**src/rtl/exc_ctrl_if.sv**
```systemverilog
// Pipeline-side signal bundle for the exception controller: M/W-stage event inputs
// and the redirect/CP0 control outputs.
interface exc_ctrl_if;
    logic        i_int_req;
    logic        i_exc_req;
    logic [4:0]  i_exc_code_in;
    logic        i_eret_m;
    logic [31:0] i_pc4_m;
    logic        i_delay_w;

    logic        o_flush;
    logic [1:0]  o_pc_sel;
    logic        o_epc_we;
    logic [31:0] o_epc_val;
    logic [4:0]  o_exc_code;
    logic        o_exl_set;
    logic        o_exl_clr;
    logic        o_busy;

    modport slave (
        input  i_int_req, i_exc_req, i_exc_code_in, i_eret_m, i_pc4_m, i_delay_w,
        output o_flush, o_pc_sel, o_epc_we, o_epc_val, o_exc_code,
        o_exl_set, o_exl_clr, o_busy
    );

    modport master (
        output i_int_req, i_exc_req, i_exc_code_in, i_eret_m, i_pc4_m, i_delay_w,
        input  o_flush, o_pc_sel, o_epc_we, o_epc_val, o_exc_code,
        o_exl_set, o_exl_clr, o_busy
    );
endinterface

```
**src/rtl/exc_ctrl.sv**
```systemverilog
// Exception/interrupt entry and eret return sequencer for a 5-stage MIPS-style pipeline.
// Every output is a flop loaded from the next-state decode, so nothing combinational leaves the block.
module exc_ctrl #(
    parameter logic [31:0] HANDLER  = 32'h0000_4180,
    parameter int unsigned ERET_LAT = 4
) (
    input  logic      clk,
    input  logic      reset,
    exc_ctrl_if.slave bus
);

    typedef enum logic [1:0] {
        IDLE,
        ENTER,
        DRAIN,
        ERET_WAIT
    } state_t;

    localparam logic [3:0] LAT_INIT = 4'(ERET_LAT);

    if (ERET_LAT < 1 || ERET_LAT > 15) begin : g_bad_lat
        $error("exc_ctrl: ERET_LAT must lie in 1..15");
    end
    if (HANDLER[1:0] != 2'b00) begin : g_bad_handler
        $error("exc_ctrl: HANDLER must be word aligned");
    end

    state_t      r_state,    w_state_nxt;
    logic [3:0]  r_cnt,      w_cnt_nxt;
    logic [31:0] r_epc_val,  w_epc_val_nxt;
    logic [4:0]  r_exc_code, w_exc_code_nxt;
    logic        r_flush,    w_flush_nxt;
    logic [1:0]  r_pc_sel,   w_pc_sel_nxt;
    logic        r_epc_we,   w_epc_we_nxt;
    logic        r_exl_set,  w_exl_set_nxt;
    logic        r_exl_clr,  w_exl_clr_nxt;
    logic        r_busy,     w_busy_nxt;
    logic        w_take;

    // Event arbitration: in IDLE exc > int > eret; in ERET_WAIT only exc can interrupt the countdown.
    always_comb begin
        w_state_nxt    = r_state;
        w_cnt_nxt      = r_cnt;
        w_epc_val_nxt  = r_epc_val;
        w_exc_code_nxt = r_exc_code;
        w_take         = 1'b0;
        case (r_state)
            IDLE: begin
                if (bus.i_exc_req || bus.i_int_req) begin
                    w_take      = 1'b1;
                    w_state_nxt = ENTER;
                end else if (bus.i_eret_m) begin
                    w_state_nxt = ERET_WAIT;
                    w_cnt_nxt   = LAT_INIT;
                end
            end
            ENTER:   w_state_nxt = DRAIN;
            DRAIN:   w_state_nxt = IDLE;
            ERET_WAIT: begin
                if (bus.i_exc_req) begin
                    w_take      = 1'b1;
                    w_state_nxt = ENTER;
                end else if (r_cnt <= 4'd1) begin
                    w_state_nxt = IDLE;
                end else begin
                    w_cnt_nxt = r_cnt - 4'd1;
                end
            end
            default: w_state_nxt = IDLE;
        endcase
        if (w_take) begin
            w_epc_val_nxt  = bus.i_pc4_m - (bus.i_delay_w ? 32'd8 : 32'd4);
            w_exc_code_nxt = bus.i_exc_req ? bus.i_exc_code_in : 5'd0;
        end
    end

    // Output decode for the cycle that follows this edge; exl_clr marks the final countdown cycle.
    always_comb begin
        w_flush_nxt   = 1'b0;
        w_pc_sel_nxt  = 2'b00;
        w_epc_we_nxt  = 1'b0;
        w_exl_set_nxt = 1'b0;
        w_exl_clr_nxt = 1'b0;
        w_busy_nxt    = (w_state_nxt != IDLE);
        case (w_state_nxt)
            ENTER: begin
                w_flush_nxt   = 1'b1;
                w_pc_sel_nxt  = 2'b01;
                w_epc_we_nxt  = 1'b1;
                w_exl_set_nxt = 1'b1;
            end
            DRAIN: w_flush_nxt = 1'b1;
            ERET_WAIT: begin
                if (r_state == IDLE) begin
                    w_flush_nxt  = 1'b1;
                    w_pc_sel_nxt = 2'b10;
                end
                w_exl_clr_nxt = (w_cnt_nxt == 4'd1);
            end
            default: ;
        endcase
    end

    always_ff @(posedge clk) begin
        if (reset) begin
            r_state    <= IDLE;
            r_cnt      <= 4'd0;
            r_epc_val  <= 32'd0;
            r_exc_code <= 5'd0;
            r_flush    <= 1'b0;
            r_pc_sel   <= 2'b00;
            r_epc_we   <= 1'b0;
            r_exl_set  <= 1'b0;
            r_exl_clr  <= 1'b0;
            r_busy     <= 1'b0;
        end else begin
            r_state    <= w_state_nxt;
            r_cnt      <= w_cnt_nxt;
            r_epc_val  <= w_epc_val_nxt;
            r_exc_code <= w_exc_code_nxt;
            r_flush    <= w_flush_nxt;
            r_pc_sel   <= w_pc_sel_nxt;
            r_epc_we   <= w_epc_we_nxt;
            r_exl_set  <= w_exl_set_nxt;
            r_exl_clr  <= w_exl_clr_nxt;
            r_busy     <= w_busy_nxt;
        end
    end

    assign bus.o_flush    = r_flush;
    assign bus.o_pc_sel   = r_pc_sel;
    assign bus.o_epc_we   = r_epc_we;
    assign bus.o_epc_val  = r_epc_val;
    assign bus.o_exc_code = r_exc_code;
    assign bus.o_exl_set  = r_exl_set;
    assign bus.o_exl_clr  = r_exl_clr;
    assign bus.o_busy     = r_busy;

endmodule

```
**src/flat_wrapper.sv**
```systemverilog
// flat-port wrapper written by rule: the top's interface ports become plain ports
module exc_ctrl_flat 
#(
    parameter logic [31:0] HANDLER  = 32'h0000_4180,
    parameter int unsigned ERET_LAT = 4
)
  (clk, reset, bus_i_int_req, bus_i_exc_req, bus_i_exc_code_in, bus_i_eret_m, bus_i_pc4_m, bus_i_delay_w, bus_o_flush, bus_o_pc_sel, bus_o_epc_we, bus_o_epc_val, bus_o_exc_code, bus_o_exl_set, bus_o_exl_clr, bus_o_busy);
  exc_ctrl_if bus_i ();
  input  logic clk;
  input  logic reset;
  input wire logic [$bits(bus_i.i_int_req)-1:0] bus_i_int_req;
  input wire logic [$bits(bus_i.i_exc_req)-1:0] bus_i_exc_req;
  input wire logic [$bits(bus_i.i_exc_code_in)-1:0] bus_i_exc_code_in;
  input wire logic [$bits(bus_i.i_eret_m)-1:0] bus_i_eret_m;
  input wire logic [$bits(bus_i.i_pc4_m)-1:0] bus_i_pc4_m;
  input wire logic [$bits(bus_i.i_delay_w)-1:0] bus_i_delay_w;
  output wire logic [$bits(bus_i.o_flush)-1:0] bus_o_flush;
  output wire logic [$bits(bus_i.o_pc_sel)-1:0] bus_o_pc_sel;
  output wire logic [$bits(bus_i.o_epc_we)-1:0] bus_o_epc_we;
  output wire logic [$bits(bus_i.o_epc_val)-1:0] bus_o_epc_val;
  output wire logic [$bits(bus_i.o_exc_code)-1:0] bus_o_exc_code;
  output wire logic [$bits(bus_i.o_exl_set)-1:0] bus_o_exl_set;
  output wire logic [$bits(bus_i.o_exl_clr)-1:0] bus_o_exl_clr;
  output wire logic [$bits(bus_i.o_busy)-1:0] bus_o_busy;
  assign bus_i.i_int_req = bus_i_int_req;
  assign bus_i.i_exc_req = bus_i_exc_req;
  assign bus_i.i_exc_code_in = bus_i_exc_code_in;
  assign bus_i.i_eret_m = bus_i_eret_m;
  assign bus_i.i_pc4_m = bus_i_pc4_m;
  assign bus_i.i_delay_w = bus_i_delay_w;
  assign bus_o_flush = bus_i.o_flush;
  assign bus_o_pc_sel = bus_i.o_pc_sel;
  assign bus_o_epc_we = bus_i.o_epc_we;
  assign bus_o_epc_val = bus_i.o_epc_val;
  assign bus_o_exc_code = bus_i.o_exc_code;
  assign bus_o_exl_set = bus_i.o_exl_set;
  assign bus_o_exl_clr = bus_i.o_exl_clr;
  assign bus_o_busy = bus_i.o_busy;
  exc_ctrl #(.HANDLER(HANDLER), .ERET_LAT(ERET_LAT)) u_core (.clk(clk), .reset(reset), .bus(bus_i));
endmodule
```
**config.mk**
```make
export PLATFORM = ihp-sg13g2
export DESIGN_NAME = exc_ctrl_flat
export DESIGN_NICKNAME = d
export VERILOG_FILES = /design/src/rtl/exc_ctrl_if.sv /design/src/rtl/exc_ctrl.sv /design/src/flat_wrapper.sv
export SDC_FILE = /design/constraint.sdc
export NUM_CORES = 1
export LEC_CHECK = 0
export BUFFER_PORTS_ARGS = -buffer_cell sg13g2_buf_2
export CAP_MARGIN = 40
export CORE_ASPECT_RATIO = 1.5
export CORE_MARGIN = 20
export CORE_UTILIZATION = 53
export CTS_CLUSTER_SIZE = 6
export DETAILED_ROUTE_END_ITERATION = 8
export PLACE_DENSITY = 0.81
export SLEW_MARGIN = 25
export SYNTH_ARGS = -nofsm -noshare
export SYNTH_HDL_FRONTEND = slang
export SYNTH_SLANG_ARGS = --single-unit
```
**constraint.sdc**
```tcl
create_clock -name clk -period 1.4 [get_ports clk]
set_clock_uncertainty 0.1 [all_clocks]
set_input_delay 0.28 -clock clk [delete_from_list [all_inputs] [get_ports clk]]
set_output_delay 0.28 -clock clk [all_outputs]
set_load 0.01 [all_outputs]
```
Word level (Yosys, flattened, before mapping)
Cells that the tools add are included.
{ "word_totals": {"ff_bits": 49, "input_bits": 43, "out_inout_bits": 44, "wordCells": 45} }
{ "classes": {"add_sub_neg": 2, "order_cmp": 1, "n_eq_ne": 7, "muxes": 20, "n_bitwise": 1, "n_reduce_logical": 5} }
{ "op_table": {"columns": ["op", "n"], "rows": [
  ["32-bit subtractor", 1],
  ["4-bit 2-to-1 mux", 5],
  ["2-bit 2-to-1 mux", 5],
  ["2-bit == test (second input constant)", 4],
  ["2-bit one-hot mux with 4 select lines", 1],
  ["4-bit one-hot mux with 2 select lines", 1],
  ["5-bit 2-to-1 mux", 1],
  ["2-bit by 1-bit == test with 1-bit output (second input constant)", 2],
  ["4-bit by 1-bit == test with 1-bit output (second input constant)", 1],
  ["4-bit by 1-bit less-or-equal comparator with 1-bit output (second input constant)", 1],
  ["1-bit 2-to-1 mux", 4],
  ["1-bit one-hot mux with 2 select lines", 2],
  ["2-bit one-hot mux with 2 select lines", 1],
  ["2-bit OR reduction", 2],
  ["4-bit by 1-bit subtractor with 4-bit output (second input constant)", 1],
  ["2-bit zero test", 1],
  ["2-bit nonzero test", 1],
  ["1-bit logical OR", 1],
  ["1-bit NOT", 1]
]} }

Logic depth before layout (Yosys ltp)
Gate-level depths: netlist (run 1).
{ "depth": {"depth_word": 7, "ltp_mapped": 8, "mapped_depth_nobuf": 5} }

Worst setup path after synthesis (run 1)
No wires, ideal clock.
{ "synth_timing": {"path_type": "input to register", "start": "input bus_i_pc4_m[5]", "end": "register u_core.r_epc_val[29], in the netlist u_core.bus.o_epc_val[29]", "setup_time_ns": 0.126, "arrival_ns": 1.119, "required_time_ns": 1.174, "path_slack_ns": 0.055, "path_stages": 6, "path_buffers": 1, "cell_sequence": "or4_1 > nand3b_1 > buf_4 > nor3_2 > a21o_1 > nand3_1"} }
{ "synth_between": {"elab_chain_cells": 1} }
{ "synth_lines": {"columns": ["element", "line", "source"], "rows": [
  ["start: declaration", "flat_wrapper.sv:15", "input wire logic [$bits(bus_i.i_pc4_m)-1:0] bus_i_pc4_m;"],
  ["32-bit subtractor", "exc_ctrl.sv:72", "w_epc_val_nxt = bus.i_pc4_m - (bus.i_delay_w ? 32'd8 : 32'd4);"],
  ["end signal: assignment", "exc_ctrl.sv:119", "r_epc_val <= w_epc_val_nxt;"],
  ["end: declaration", "exc_ctrl.sv:30", "logic [31:0] r_epc_val, w_epc_val_nxt;"]
]} }
Every way passes these cells.
A chain may end at the register's enable or synchronous reset.

Worst setup path after layout (run 1)
{ "layout_timing": {"start": "register u_core.r_state[1]", "end": "register u_core.r_epc_val[20], in the netlist u_core.bus.o_epc_val[20]"} }
{ "layout_between": {"elab_chain_cells": 2, "elab_cells_between_ends": 3, "cone_classes": "eq/ne: 1; mux: 1; reduce/logical: 1"} }
{ "layout_lines": {"columns": ["element", "line", "source"], "rows": [
  ["start: declaration", "exc_ctrl.sv:28", "state_t r_state, w_state_nxt;"],
  ["start signal: assignment", "exc_ctrl.sv:117", "r_state <= w_state_nxt;"],
  ["2-bit == test or 2-bit zero test (tied branches)", "exc_ctrl.sv:47", "case (r_state)"],
  ["1-bit one-hot mux with 2 select lines *", "exc_ctrl.sv:47", null]
]} }
Every way passes the cells marked *; elsewhere a longest branch is shown, timed or not.

==> metrics.md, run 1 <==
| Metric | Value |
|---|---|
| CP arrival | 1.28 ns |
| Final Hold Fails | 0 |
| Die Height | 158 µm |
| CP startpoint kind | flip-flop |
| Grt total ovfl | 0 |
| Initial Util | 55.3% |
| Predominant post-synthesis flop cell | dfrbpq_1 |
| First-pass GRT wire length | between 15000 and 20000 µm |
| Routed wl Metal4 | between 300 and 400 µm |
| Clock slew at reported path FFs | 0.05 ns |
| Drt pass-1 iters | 4 |
| Synth area leaders | dfrbpq_1, a21oi_1, o21ai_1, xnor2_1, nand3_1 |
| Max clock buf depth | 2 |
| Routed wire length per instance | 22.8 µm |
| H-tree levels | 3 |
| Ant. Diodes | 0 |
| Initial antenna violation count | 0 |
| Total track usage | roughly 8.2% |
| Cts bufs inserted | 9 |
| Fillers | between 400 and 500 |
| LEAKAGE | 178 nW |
| Gp weighted congestion | 0.534 |
| CTS tree | built |
| Max Fclk | 785 MHz |
| Share of cells above drive strength 1 | 25.1% |
| Row cnt | 30 |
| Metal2 Wirelength | 6740 µm |
| Final Setup Violations | 0 |
| WS Path Type | flip-flop to flip-flop |
| Slew Limit Fails | 0 |
| Port-buffer cells | 86 |
| Crit share post-route | 91.0% |
| Placed Area | 6290 µm² |
| Core Area | 8820 µm² |
| Tap cells | 0 |
| Avg Cell Area, Syn | 16.0 µm² |
| Sequential-to-total area share from yosys stat | about 49% |
| Synthesized flop and latch total | 49 |
| Die width | 118 µm |
| Top-count cell post-synth | dfrbpq_1 |
| Final WL | roughly 11000 µm |
| DP HPWL | 9220 µm |
| Final instance area | 6490 µm² |
| Status | finished, final reports clean |
| Routed vias | 2636 |
| Pins over their fanout limit | 0 |
| Count of cell types in the netlist | 32 |
| Clock sinks | 49 |
| Clk Latency, worst-skew pair | 0.23 ns |
| P per Cell Area | 535 nW/µm² |
| Die ar. | around 19000 µm² |
| DRT iter0 DRCs | 145 |
| Period minus WS final | 1.27 ns |
| CTS Hold Bufs | 0 |
| DRC | 0 |
| Synth Warn # | 1 |
| Via-to-Cell Ratio | around 5.4 |
| Synth top area share | 49.2% |
| HP Class | input port to flip-flop |
| Critical Path Fanout Max | 8 |
| DRT antenna net count | 0 |
| Worst EP required | 1.41 ns |
| I/O Pins | 87 |
| Vias in the first global route | 2555 |
| RSZ-0062 raised after global routing | false |
| Largest net degree at the start of global routing | 9 |
| Post-synth top cells | dfrbpq_1, a21oi_1, o21ai_1 |
| Worst setup EP type | flip-flop |
| Post-Syn Area | between 4000 and 5000 µm² |
| Syn Inst Count | 305 |
| Worst VDD drop | between 5 and 6 mV |
| Area Growth Syn to Fin | 32.9% |
| Slew @ Worst Pin | roughly 0.24 ns |
| Setup TNS | 0 ns |
| Max_cap viols | 0 |
| Synth area leader | dfrbpq_1 |
| Max-Slew Margin vs Limit | 90.5% |
| Clock root buffer | buf_4 |
| DR WL Metal3 | 4010 µm |
| Final net count | 525 |
## cells by family after synthesis
family / Yosys count / synth area share (%)
other cells: 1 / 0.149
mux: 1 / 0.372
simple gates: 130 / 26.2
flops: 49 / 49.2
buf+inv: 33 / 4.72
compound gates: 71 / 13.5
xor+xnor: 20 / 5.95
## power by group
group | switching (mW) | internal (mW)
registers | 0.0661 | 2.13
logic | 0.384 | 0.319
clock network | 0.323 | 0.252
total | 0.773 | 2.70
## flip-flops by register name, indices dropped and copies added (netlist names)
signal / flops
u_core.r_cnt: 4
u_core.bus.o_epc_val: 32
u_core.bus.o_exc_code: 5
u_core.bus.o_exl_clr: 1
u_core.r_state: 2
u_core.bus.o_epc_we: 1
u_core.bus.o_busy: 1
u_core.bus.o_pc_sel: 2
u_core.bus.o_flush: 1
## layout by cell type, fill, tap and decap left out
| cell type | netlist | final |
|---|---|---|
| nand2_2 | 1 | 1 |
| and2_1 | 6 | 6 |
| and3_1 | 2 | 2 |
| inv_1 | 15 | 22 |
| nand3_1 | 20 | 20 |
| nor4_2 | 4 | 4 |
| nor3_2 | 5 | 5 |
| tiehi | 1 | 49 |
| and4_1 | 1 | 1 |
| mux2_1 | 1 | 1 |
| buf_2 | 6 | 95 |
| or4_2 | 1 | 1 |
| nand2_1 | 18 | 18 |
| buf_4 | 1 | 13 |
| buf_1 | 11 | 34 |
| o21ai_1 | 31 | 31 |
| or3_1 | 2 | 2 |
| a22oi_1 | 3 | 3 |
| a21oi_1 | 35 | 35 |
| nor2b_1 | 7 | 7 |
| nor2_1 | 20 | 20 |
| xnor2_1 | 17 | 17 |
| nand4_1 | 6 | 6 |
| nand3b_1 | 4 | 4 |
| nor3_1 | 18 | 18 |
| buf_8 | 0 | 3 |
| xor2_1 | 3 | 3 |
| dfrbpq_1 | 49 | 49 |
| nand2b_1 | 4 | 4 |
| or2_1 | 3 | 3 |
| or4_1 | 3 | 3 |
| nor4_1 | 5 | 5 |
| a21o_1 | 2 | 2 |
## final timing paths
check	startpoint	cells past startpoint	to	slack, ns
worst max register to register	u_core.r_state[1]	7	u_core.bus.o_epc_val[20]	0.13
worst max-delay path	u_core.r_state[1]	7	u_core.bus.o_epc_val[20]	0.13
worst min register to register	u_core.bus.o_epc_val[28]	2	u_core.bus.o_epc_val[28]	0.19
worst min-delay path	reset	2	u_core.r_cnt[2]	0.09
## critical path: stages (launching register included)
cell,delay (ns)
dfrbpq_1,0.26
nor2_1,0.15
nand2_1,0.08
o21ai_1,0.06
buf_4,0.16
buf_1,0.16
o21ai_1,0.09
a21oi_1,0.08
## through the flow
| step | hold WS, ns | total power, mW | setup slack (ns) | utilization, % | cells |
|---|---|---|---|---|---|
| after global placement | 0.178 | 2.89 | -0.0180 | 71.4 | 470 |
| after detailed placement | 0.181 | 2.91 | -0.0708 | 71.4 | 470 |
| after CTS | 0.0784 | 3.48 | 0.0728 | 73.3 | 486 |
| after floorplan | 0.188 | 2.56 | 0.0552 | - | 353 |
| final | 0.0915 | 3.47 | 0.127 | 73.6 | 487 |
| after global routing | 0.0681 | 3.62 | 0.0375 | 73.6 | 487 |
## area by class of cell
cell class | instances | area, µm² | area share, %
clock buffer | 9 | 131 | 2.01
clock inverter | 7 | 38.1 | 0.587
inverter | 15 | 81.6 | 1.26
multi-input combinational | 222 | 2240 | 34.6
sequential | 49 | 2400 | 37.0
tie | 49 | 356 | 5.48
timing repair buffer | 136 | 1240 | 19.1
## repair_timing
item                                    in CTS  in global routing
hold endpoints to repair                     0                  0
gates resized for setup                      0                  1
setup buffers                                0                  1
endpoints found under the setup margin       0                  6
## metal layers
| metal | part of all wire [%] | track usage, % | vias to the layer above |
|---|---|---|---|
| Metal4 | 3.0 | 0 | 2 |
| Metal2 | 61 | 24.6 | 1160 |
| Metal5 | 0.13 | 0 | - |
| Metal1 | - | - | 1414 |
| Metal3 | 36 | 10.4 | 60 |
Power figures use the tool's default switching activity.
==> run 2: changes to the inputs <==
SETUP_SLACK_MARGIN = 0.2   (was not set)
==> metrics.md, run 2 (synthesized netlist as in run 1, its figures left out) <==
| Metric | Value |
|---|---|
| Status | finished, final reports clean |
| FF-to-FF path depth | 7 (unchanged) |
| Max reg flops | 32 (unchanged) |
| Worst EP required | 1.41 ns (about the same) |
| Area Growth Syn to Fin | 39.3% |
| Port-buffer cells | 86 (unchanged) |
| DR WL Metal3 | 3840 µm (-4.2%) |
| Max_cap viols | 0 (unchanged) |
| R2R Path End | u_core.bus.o_epc_val[14] |
| Initial antenna violation count | 0 (unchanged) |
| Cts bufs inserted | 9 (unchanged) |
| CTS Hold Bufs | 0 (unchanged) |
| Max-Slew Margin vs Limit | 91.0% (+0.48 points) |
| Buffer and inverter count on the worst path | 2 (unchanged) |
| Worst VDD drop | 4.68 mV (-7.4%) |
| Clk Latency, worst-skew pair | 0.24 ns (about the same) |
| Crit-path leading delay family | simple AND/OR/NAND/NOR gates |
| RSZ-0062 raised after global routing | true |
| DRT antenna net count | 0 (unchanged) |
| Slowest stage delay, CP | 0.21 ns (-0.05 ns) |
| Final WS setup | 0.194 ns (+0.0679 ns) |
| Total track usage | 8.58% (+0.33 points) |
| Row cnt | 30 (unchanged) |
| Clock root buffer | buf_4 |
| Ant. Diodes | 0 (unchanged) |
| Reg-to-reg critical path startpoint | u_core.r_state[0] |
| Vias in the first global route | 2699 (+5.6%) |
| Die Height | 158 µm (unchanged) |
| Most common cell after layout, fill and taps aside | buf_2 |
| Crit share post-route | 86.1% (-4.9 points) |
| R2R Setup Slk | 0.21 ns (+0.08 ns) |
| Hold EP | u_core.bus.o_epc_val[0] |
| DP Worst Slack | -0.0580 ns (+0.0129 ns) |
| Die ar. | 18600 µm² (unchanged) |
| Area of the multi-input gates | 2290 µm² (+2.2%) |
| Final core occ | 77.1% (+3.6 points) |
| Slew @ Worst Pin | 0.225 ns (-0.0120 ns) |
| Gp weighted congestion | 0.549 (+2.8%) |
| Max Fclk | 830 MHz (+5.6%) |
| Worst hold path depth | 3 (+1) |
| Clock sinks | 49 (unchanged) |
| Clock slew at reported path FFs | 0.05 ns (about the same) |
| HP Class | input port to flip-flop |
| Final Setup Violations | 0 (unchanged) |
| Max clock buf depth | 2 (unchanged) |
| Share of cells above drive strength 1 | 27.0% (+2.0 points) |
| Routed vias | 2715 (+3.0%) |
| DRC | 0 (unchanged) |
| Pins over their fanout limit | 0 (unchanged) |
| Fillers | 405 (-6.5%) |
| P per Cell Area | 530 nW/µm² (-1.0%) |
| Via-to-Cell Ratio | 5.36 (-1.1%) |
| Final net count | 545 (+3.8%) |
| Setup TNS | 0 ns (unchanged) |
| Slew Limit Fails | 0 (unchanged) |
| DP HPWL | 9250 µm (+0.31%) |
| First-pass GRT wire length | 17500 µm (+4.8%) |
| Worst setup EP type | flip-flop |
| Largest net degree at the start of global routing | 9 (unchanged) |
| CP startpoint kind | input port |
| WS Path Type | input port to flip-flop |
| Tap cells | 0 (unchanged) |
| Most frequent cells in the layout | buf_2, tiehi, buf_1, dfrbpq_1, a21oi_1 |
| Drt pass-1 iters | 4 (unchanged) |
| Reg area | 2400 µm² (+0.15%) |
| Critical Path Fanout Max | 5 (-3) |
| Initial Util | 55.3% (unchanged) |
| H-tree levels | 3 (unchanged) |
| DRT iter0 DRCs | 176 (+21%) |
| Final Hold Fails | 0 (unchanged) |
| Worst hold start | bus_i_pc4_m[0] |
| Period minus WS final | 1.21 ns (-0.0679 ns) |
| Routed wire length per instance | 22.4 µm (-1.7%) |
| Core Area | 8820 µm² (unchanged) |
| Routed wl Metal4 | 559 µm (+66%) |
| CP dominant cell by count | buf_2 |
| Crit path cell chain | buf_2 -> nor4_2 -> buf_2 -> nand2_2 -> nor3_2 -> a21o_1 -> nand3_1 |
| Final WL | 11400 µm (+2.3%) |
| CP arrival | 1.22 ns (-0.06 ns) |
| I/O Pins | 87 (unchanged) |
| CTS tree | built |
| Die width | 118 µm (unchanged) |
| Slowest library cell on the worst path | nor4_2 |
| LEAKAGE | 166 nW (-6.5%) |
| Grt total ovfl | 0 (unchanged) |
| Metal2 Wirelength | 6950 µm (+3.2%) |
-- run 2: changes by cell type in the layout (fill, tap and decap cells not counted), sizes merged --
cell,before,now
buf,145,165
-- run 2: area by class of cell --
class / instances / share of cell area (%)
clock inverter: 7 / 0.560
tie: 49 / 5.23
sequential: 49 / 35.4
multi-input combinational: 222 / 33.7
clock buffer: 9 / 1.92
inverter: 15 / 1.20
timing repair buffer: 156 / 22.0
-- run 2: worst max-delay path by stage --
stage / cells after the start / slack [ns] / to / startpoint
2_1_floorplan: 6 / 0.08 / u_core.bus.o_epc_val[19] / bus_i_pc4_m[8]
3_5_place_dp: 8 / -0.06 / u_core.bus.o_epc_val[20] / bus_i_pc4_m[8]
4_1_cts: 6 / 0.19 / u_core.bus.o_epc_val[2] / u_core.r_state[0]
5_1_grt: 8 / 0.14 / u_core.bus.o_epc_val[19] / bus_i_pc4_m[6]
3_3_place_gp: 8 / -0.01 / u_core.bus.o_epc_val[19] / bus_i_pc4_m[8]
6_report: 7 / 0.19 / u_core.bus.o_epc_val[29] / bus_i_pc4_m[9]
-- run 2: layer usage --
layer | vias up | GRT usage, % | share of wire (%)
Metal1 | 1452 | - | -
Metal2 | 1188 | 26.1 | 61
Metal3 | 75 | 10.5 | 34
Metal4 | 0 | 0 | 4.9
Metal5 | - | 0 | 0
-- run 2: timing repair --
action / CTS / global route
endpoints found under the setup margin: 27 / 34
pin swaps: 2 / 8
setup buffers: 8 / 6
gates resized for setup: 10 / 14
-- run 2: where the power goes --
group,internal [mW],switching (mW),total [mW]
Sequential,2.13,0.0679,2.20
Clock,0.252,0.322,0.574
Combinational,0.419,0.413,0.832
-- run 2: stage by stage --
step                      power [mW]  instance area [µm²]  instances  hold slack, ns
after floorplan                 2.56                 5240        353           0.188
after global placement          2.90                 6360        477           0.179
after detailed placement        2.92                 6360        477           0.183
after CTS                       3.55                 6650        501           0.105
after global routing            3.76                 6800        507          0.0965
final                           3.60                 6800        507           0.116
-- run 2: worst register-to-register path, delay by kind of cell, from the launching register on --
family / cells / stage delay, ns
buf+inv: 3 / 0.33
flops: 1 / 0.22
compound gates: 3 / 0.29
xor+xnor: 1 / 0.12
==> run 3: changes to the inputs <==
BUFFER_PORTS_ARGS = -buffer_cell sg13g2_buf_4   (was -buffer_cell sg13g2_buf_2)
==> metrics.md, run 3 (synthesized netlist as in run 1, its figures left out) <==
| Metric | Value |
|---|---|
| P per Cell Area | 506 nW/µm² (-4.5%) |
| Final WS setup | 0.187 ns (-0.00704 ns) |
| Tap cells | 0 (unchanged) |
| DRC | 0 (unchanged) |
| Max clock buf depth | 2 (unchanged) |
| Ant. Diodes | 0 (unchanged) |
| Cts bufs inserted | 9 (unchanged) |
| DRT antenna net count | 0 (unchanged) |
| Drt pass-1 iters | 4 (unchanged) |
| Pins over their fanout limit | 0 (unchanged) |
| Clock root buffer | buf_4 |
| Die ar. | 18600 µm² (unchanged) |
| Total track usage | 8.95% (+0.37 points) |
| Setup TNS | 0 ns (unchanged) |
| Clk Latency, worst-skew pair | 0.23 ns (about the same) |
| Row cnt | 30 (unchanged) |
| Placed Area | 6750 µm² (+6.1%) |
| I/O Pins | 87 (unchanged) |
| Worst setup EP type | flip-flop |
| DP HPWL | 9580 µm (+3.5%) |
| Critical Path Fanout Max | 4 (-1) |
| Grt total ovfl | 0 (unchanged) |
| Final Setup Violations | 0 (unchanged) |
| Logic pwr share | 24.4% (+1.3 points) |
| Status | finished, final reports clean |
| Most common cell after layout, fill and taps aside | buf_4 |
| RSZ-0062 raised after global routing | true |
| Slew Limit Fails | 0 (unchanged) |
| Max Fclk | 825 MHz (-0.58%) |
| Die Height | 158 µm (unchanged) |
| Internal power | 2.86 mW (+2.2%) |
| CP arrival | 1.23 ns (about the same) |
| Die width | 118 µm (unchanged) |
| Slew @ Worst Pin | 0.246 ns (+0.0208 ns) |
| Net switching power | 0.818 mW (+1.9%) |
| DR WL Metal3 | 4040 µm (+5.2%) |
| Max_cap viols | 0 (unchanged) |
| Slowest stage delay, CP | 0.22 ns (about the same) |
| Final WL | 12000 µm (+5.5%) |
| Worst VDD drop | 4.58 mV (-2.1%) |
| Buffer and inverter count on the worst path | 4 (+2) |
| Final net count | 547 (+0.37%) |
| Core Area | 8820 µm² (unchanged) |
| Sw Share | 22.2% (-0.047 points) |
| Crit path cell chain | buf_16 -> or4_1 -> buf_2 -> nor3_2 -> buf_2 -> buf_1 -> nand3_1 -> xnor2_1 -> a21oi_1 |
| Clock sinks | 49 (unchanged) |
| Port-buffer cells | 86 (unchanged) |
| Max reg flops | 32 (unchanged) |
| Most frequent cells in the layout | buf_4, tiehi, dfrbpq_1, buf_1, a21oi_1 |
| R2R Setup Slk | 0.21 ns (about the same) |
| DRT iter0 DRCs | 167 (-5.1%) |
| Final instance area | 7270 µm² (+6.9%) |
| Initial antenna violation count | 0 (unchanged) |
| Routed vias | 2841 (+4.6%) |
| Routed wire length per instance | 23.5 µm (+5.1%) |
| Via-to-Cell Ratio | 5.58 (+4.2%) |
| Clock network power share | 15.7% (-0.2 points) |
| Fillers | 370 (-8.6%) |
| Crit share post-route | 86.6% (+0.50 points) |
| WHS | 0.0917 ns (-0.0242 ns) |
| Period minus WS final | 1.21 ns (+0.00704 ns) |
| First-pass GRT wire length | 18200 µm (+4.2%) |
| DP Worst Slack | -0.0494 ns (+0.00852 ns) |
| Slowest library cell on the worst path | or4_1 |
| H-tree levels | 3 (unchanged) |
| Crit-path leading delay family | simple AND/OR/NAND/NOR gates |
| Largest net degree at the start of global routing | 9 (unchanged) |
| Total Power | 3.68 mW (+2.1%) |
| Share of cells above drive strength 1 | 28.7% (+1.7 points) |
| Routed wl Metal4 | 622 µm (+11%) |
| HP Class | input port to flip-flop |
| CP startpoint kind | input port |
| Part of the power in registers | 59.9% (-1.1 points) |
| LEAKAGE | 151 nW (-9.4%) |
| Max-Slew Margin vs Limit | 90.2% (-0.83 points) |
| Final Hold Fails | 0 (unchanged) |
| Vias in the first global route | 2719 (+0.74%) |
| Clock slew at reported path FFs | 0.05 ns (about the same) |
| WS Path Type | input port to flip-flop |
| Gp weighted congestion | 0.541 (-1.5%) |
| Area Growth Syn to Fin | 49.0% |
| Initial Util | 55.3% (unchanged) |
| Worst EP required | 1.41 ns (about the same) |
| CP dominant cell by count | buf_2 |
| Metal2 Wirelength | 7310 µm (+5.2%) |
| CTS tree | built |
-- run 3: cell types whose count changed in the layout (fill, tap and decap cells not counted), moves of 2 or more --
cell     delta
a21oi_2     +2
a21oi_1     -2
buf_4      +89
buf_8       -2
buf_2      -82
buf_1       -2
-- run 3: layout make-up --
cell class,instances,area (µm²),area share (%)
inverters,15,81.6,1.12
multi-input cells,222,2320,31.9
repair buffers,158,1940,26.7
clock buffers,9,131,1.80
clock inverters,7,38.1,0.524
flip-flops and latches,49,2400,33.1
tie cells,49,356,4.89
-- run 3: path summary, 6_finish.rpt --
kind	startpoint	end	depth (start not counted)
setup / recovery	bus_i_pc4_m[8]	u_core.bus.o_epc_val[20]	9
hold / removal	reset	u_core.bus.o_epc_val[1]	2
setup reg to reg	u_core.r_state[1]	u_core.bus.o_epc_val[25]	7
hold reg to reg	u_core.bus.o_exc_code[0]	u_core.bus.o_exc_code[0]	2
-- run 3: layer usage --
metal / GRT usage (%) / part of all wire [%] / up-vias
Metal4: 0 / 5.2 / 0
Metal2: 27.7 / 61 / 1271
Metal1: - / - / 1463
Metal3: 10.5 / 34 / 107
Metal5: 0 / 0 / -
-- run 3: power groups by stage --
stage	Sequential [mW]	Combinational, mW	Clock (mW)
2_1_floorplan	2.24	0.321	0
3_3_place_gp	2.23	0.745	0
3_5_place_dp	2.23	0.761	0
4_1_cts	2.20	0.803	0.595
5_1_grt	2.21	0.976	0.645
6_report	2.20	0.898	0.577
-- run 3: repair_timing --
action / 4_1_cts / 5_1_grt
endpoints found under the setup margin: 29 / 35
gates cloned: 0 / 0
pin swaps: 2 / 21
endpoints found under the hold margin: 0 / 0
hold buffers: 0 / 0
resized for setup: 9 / 29
setup buffers: 8 / 12
-- run 3: metrics by stage --
step	std cells	util [%]
final	509	82.4
after global routing	509	82.4
after CTS	497	79.5
after detailed placement	473	76.5
after global placement	473	76.5
after floorplan	353	-
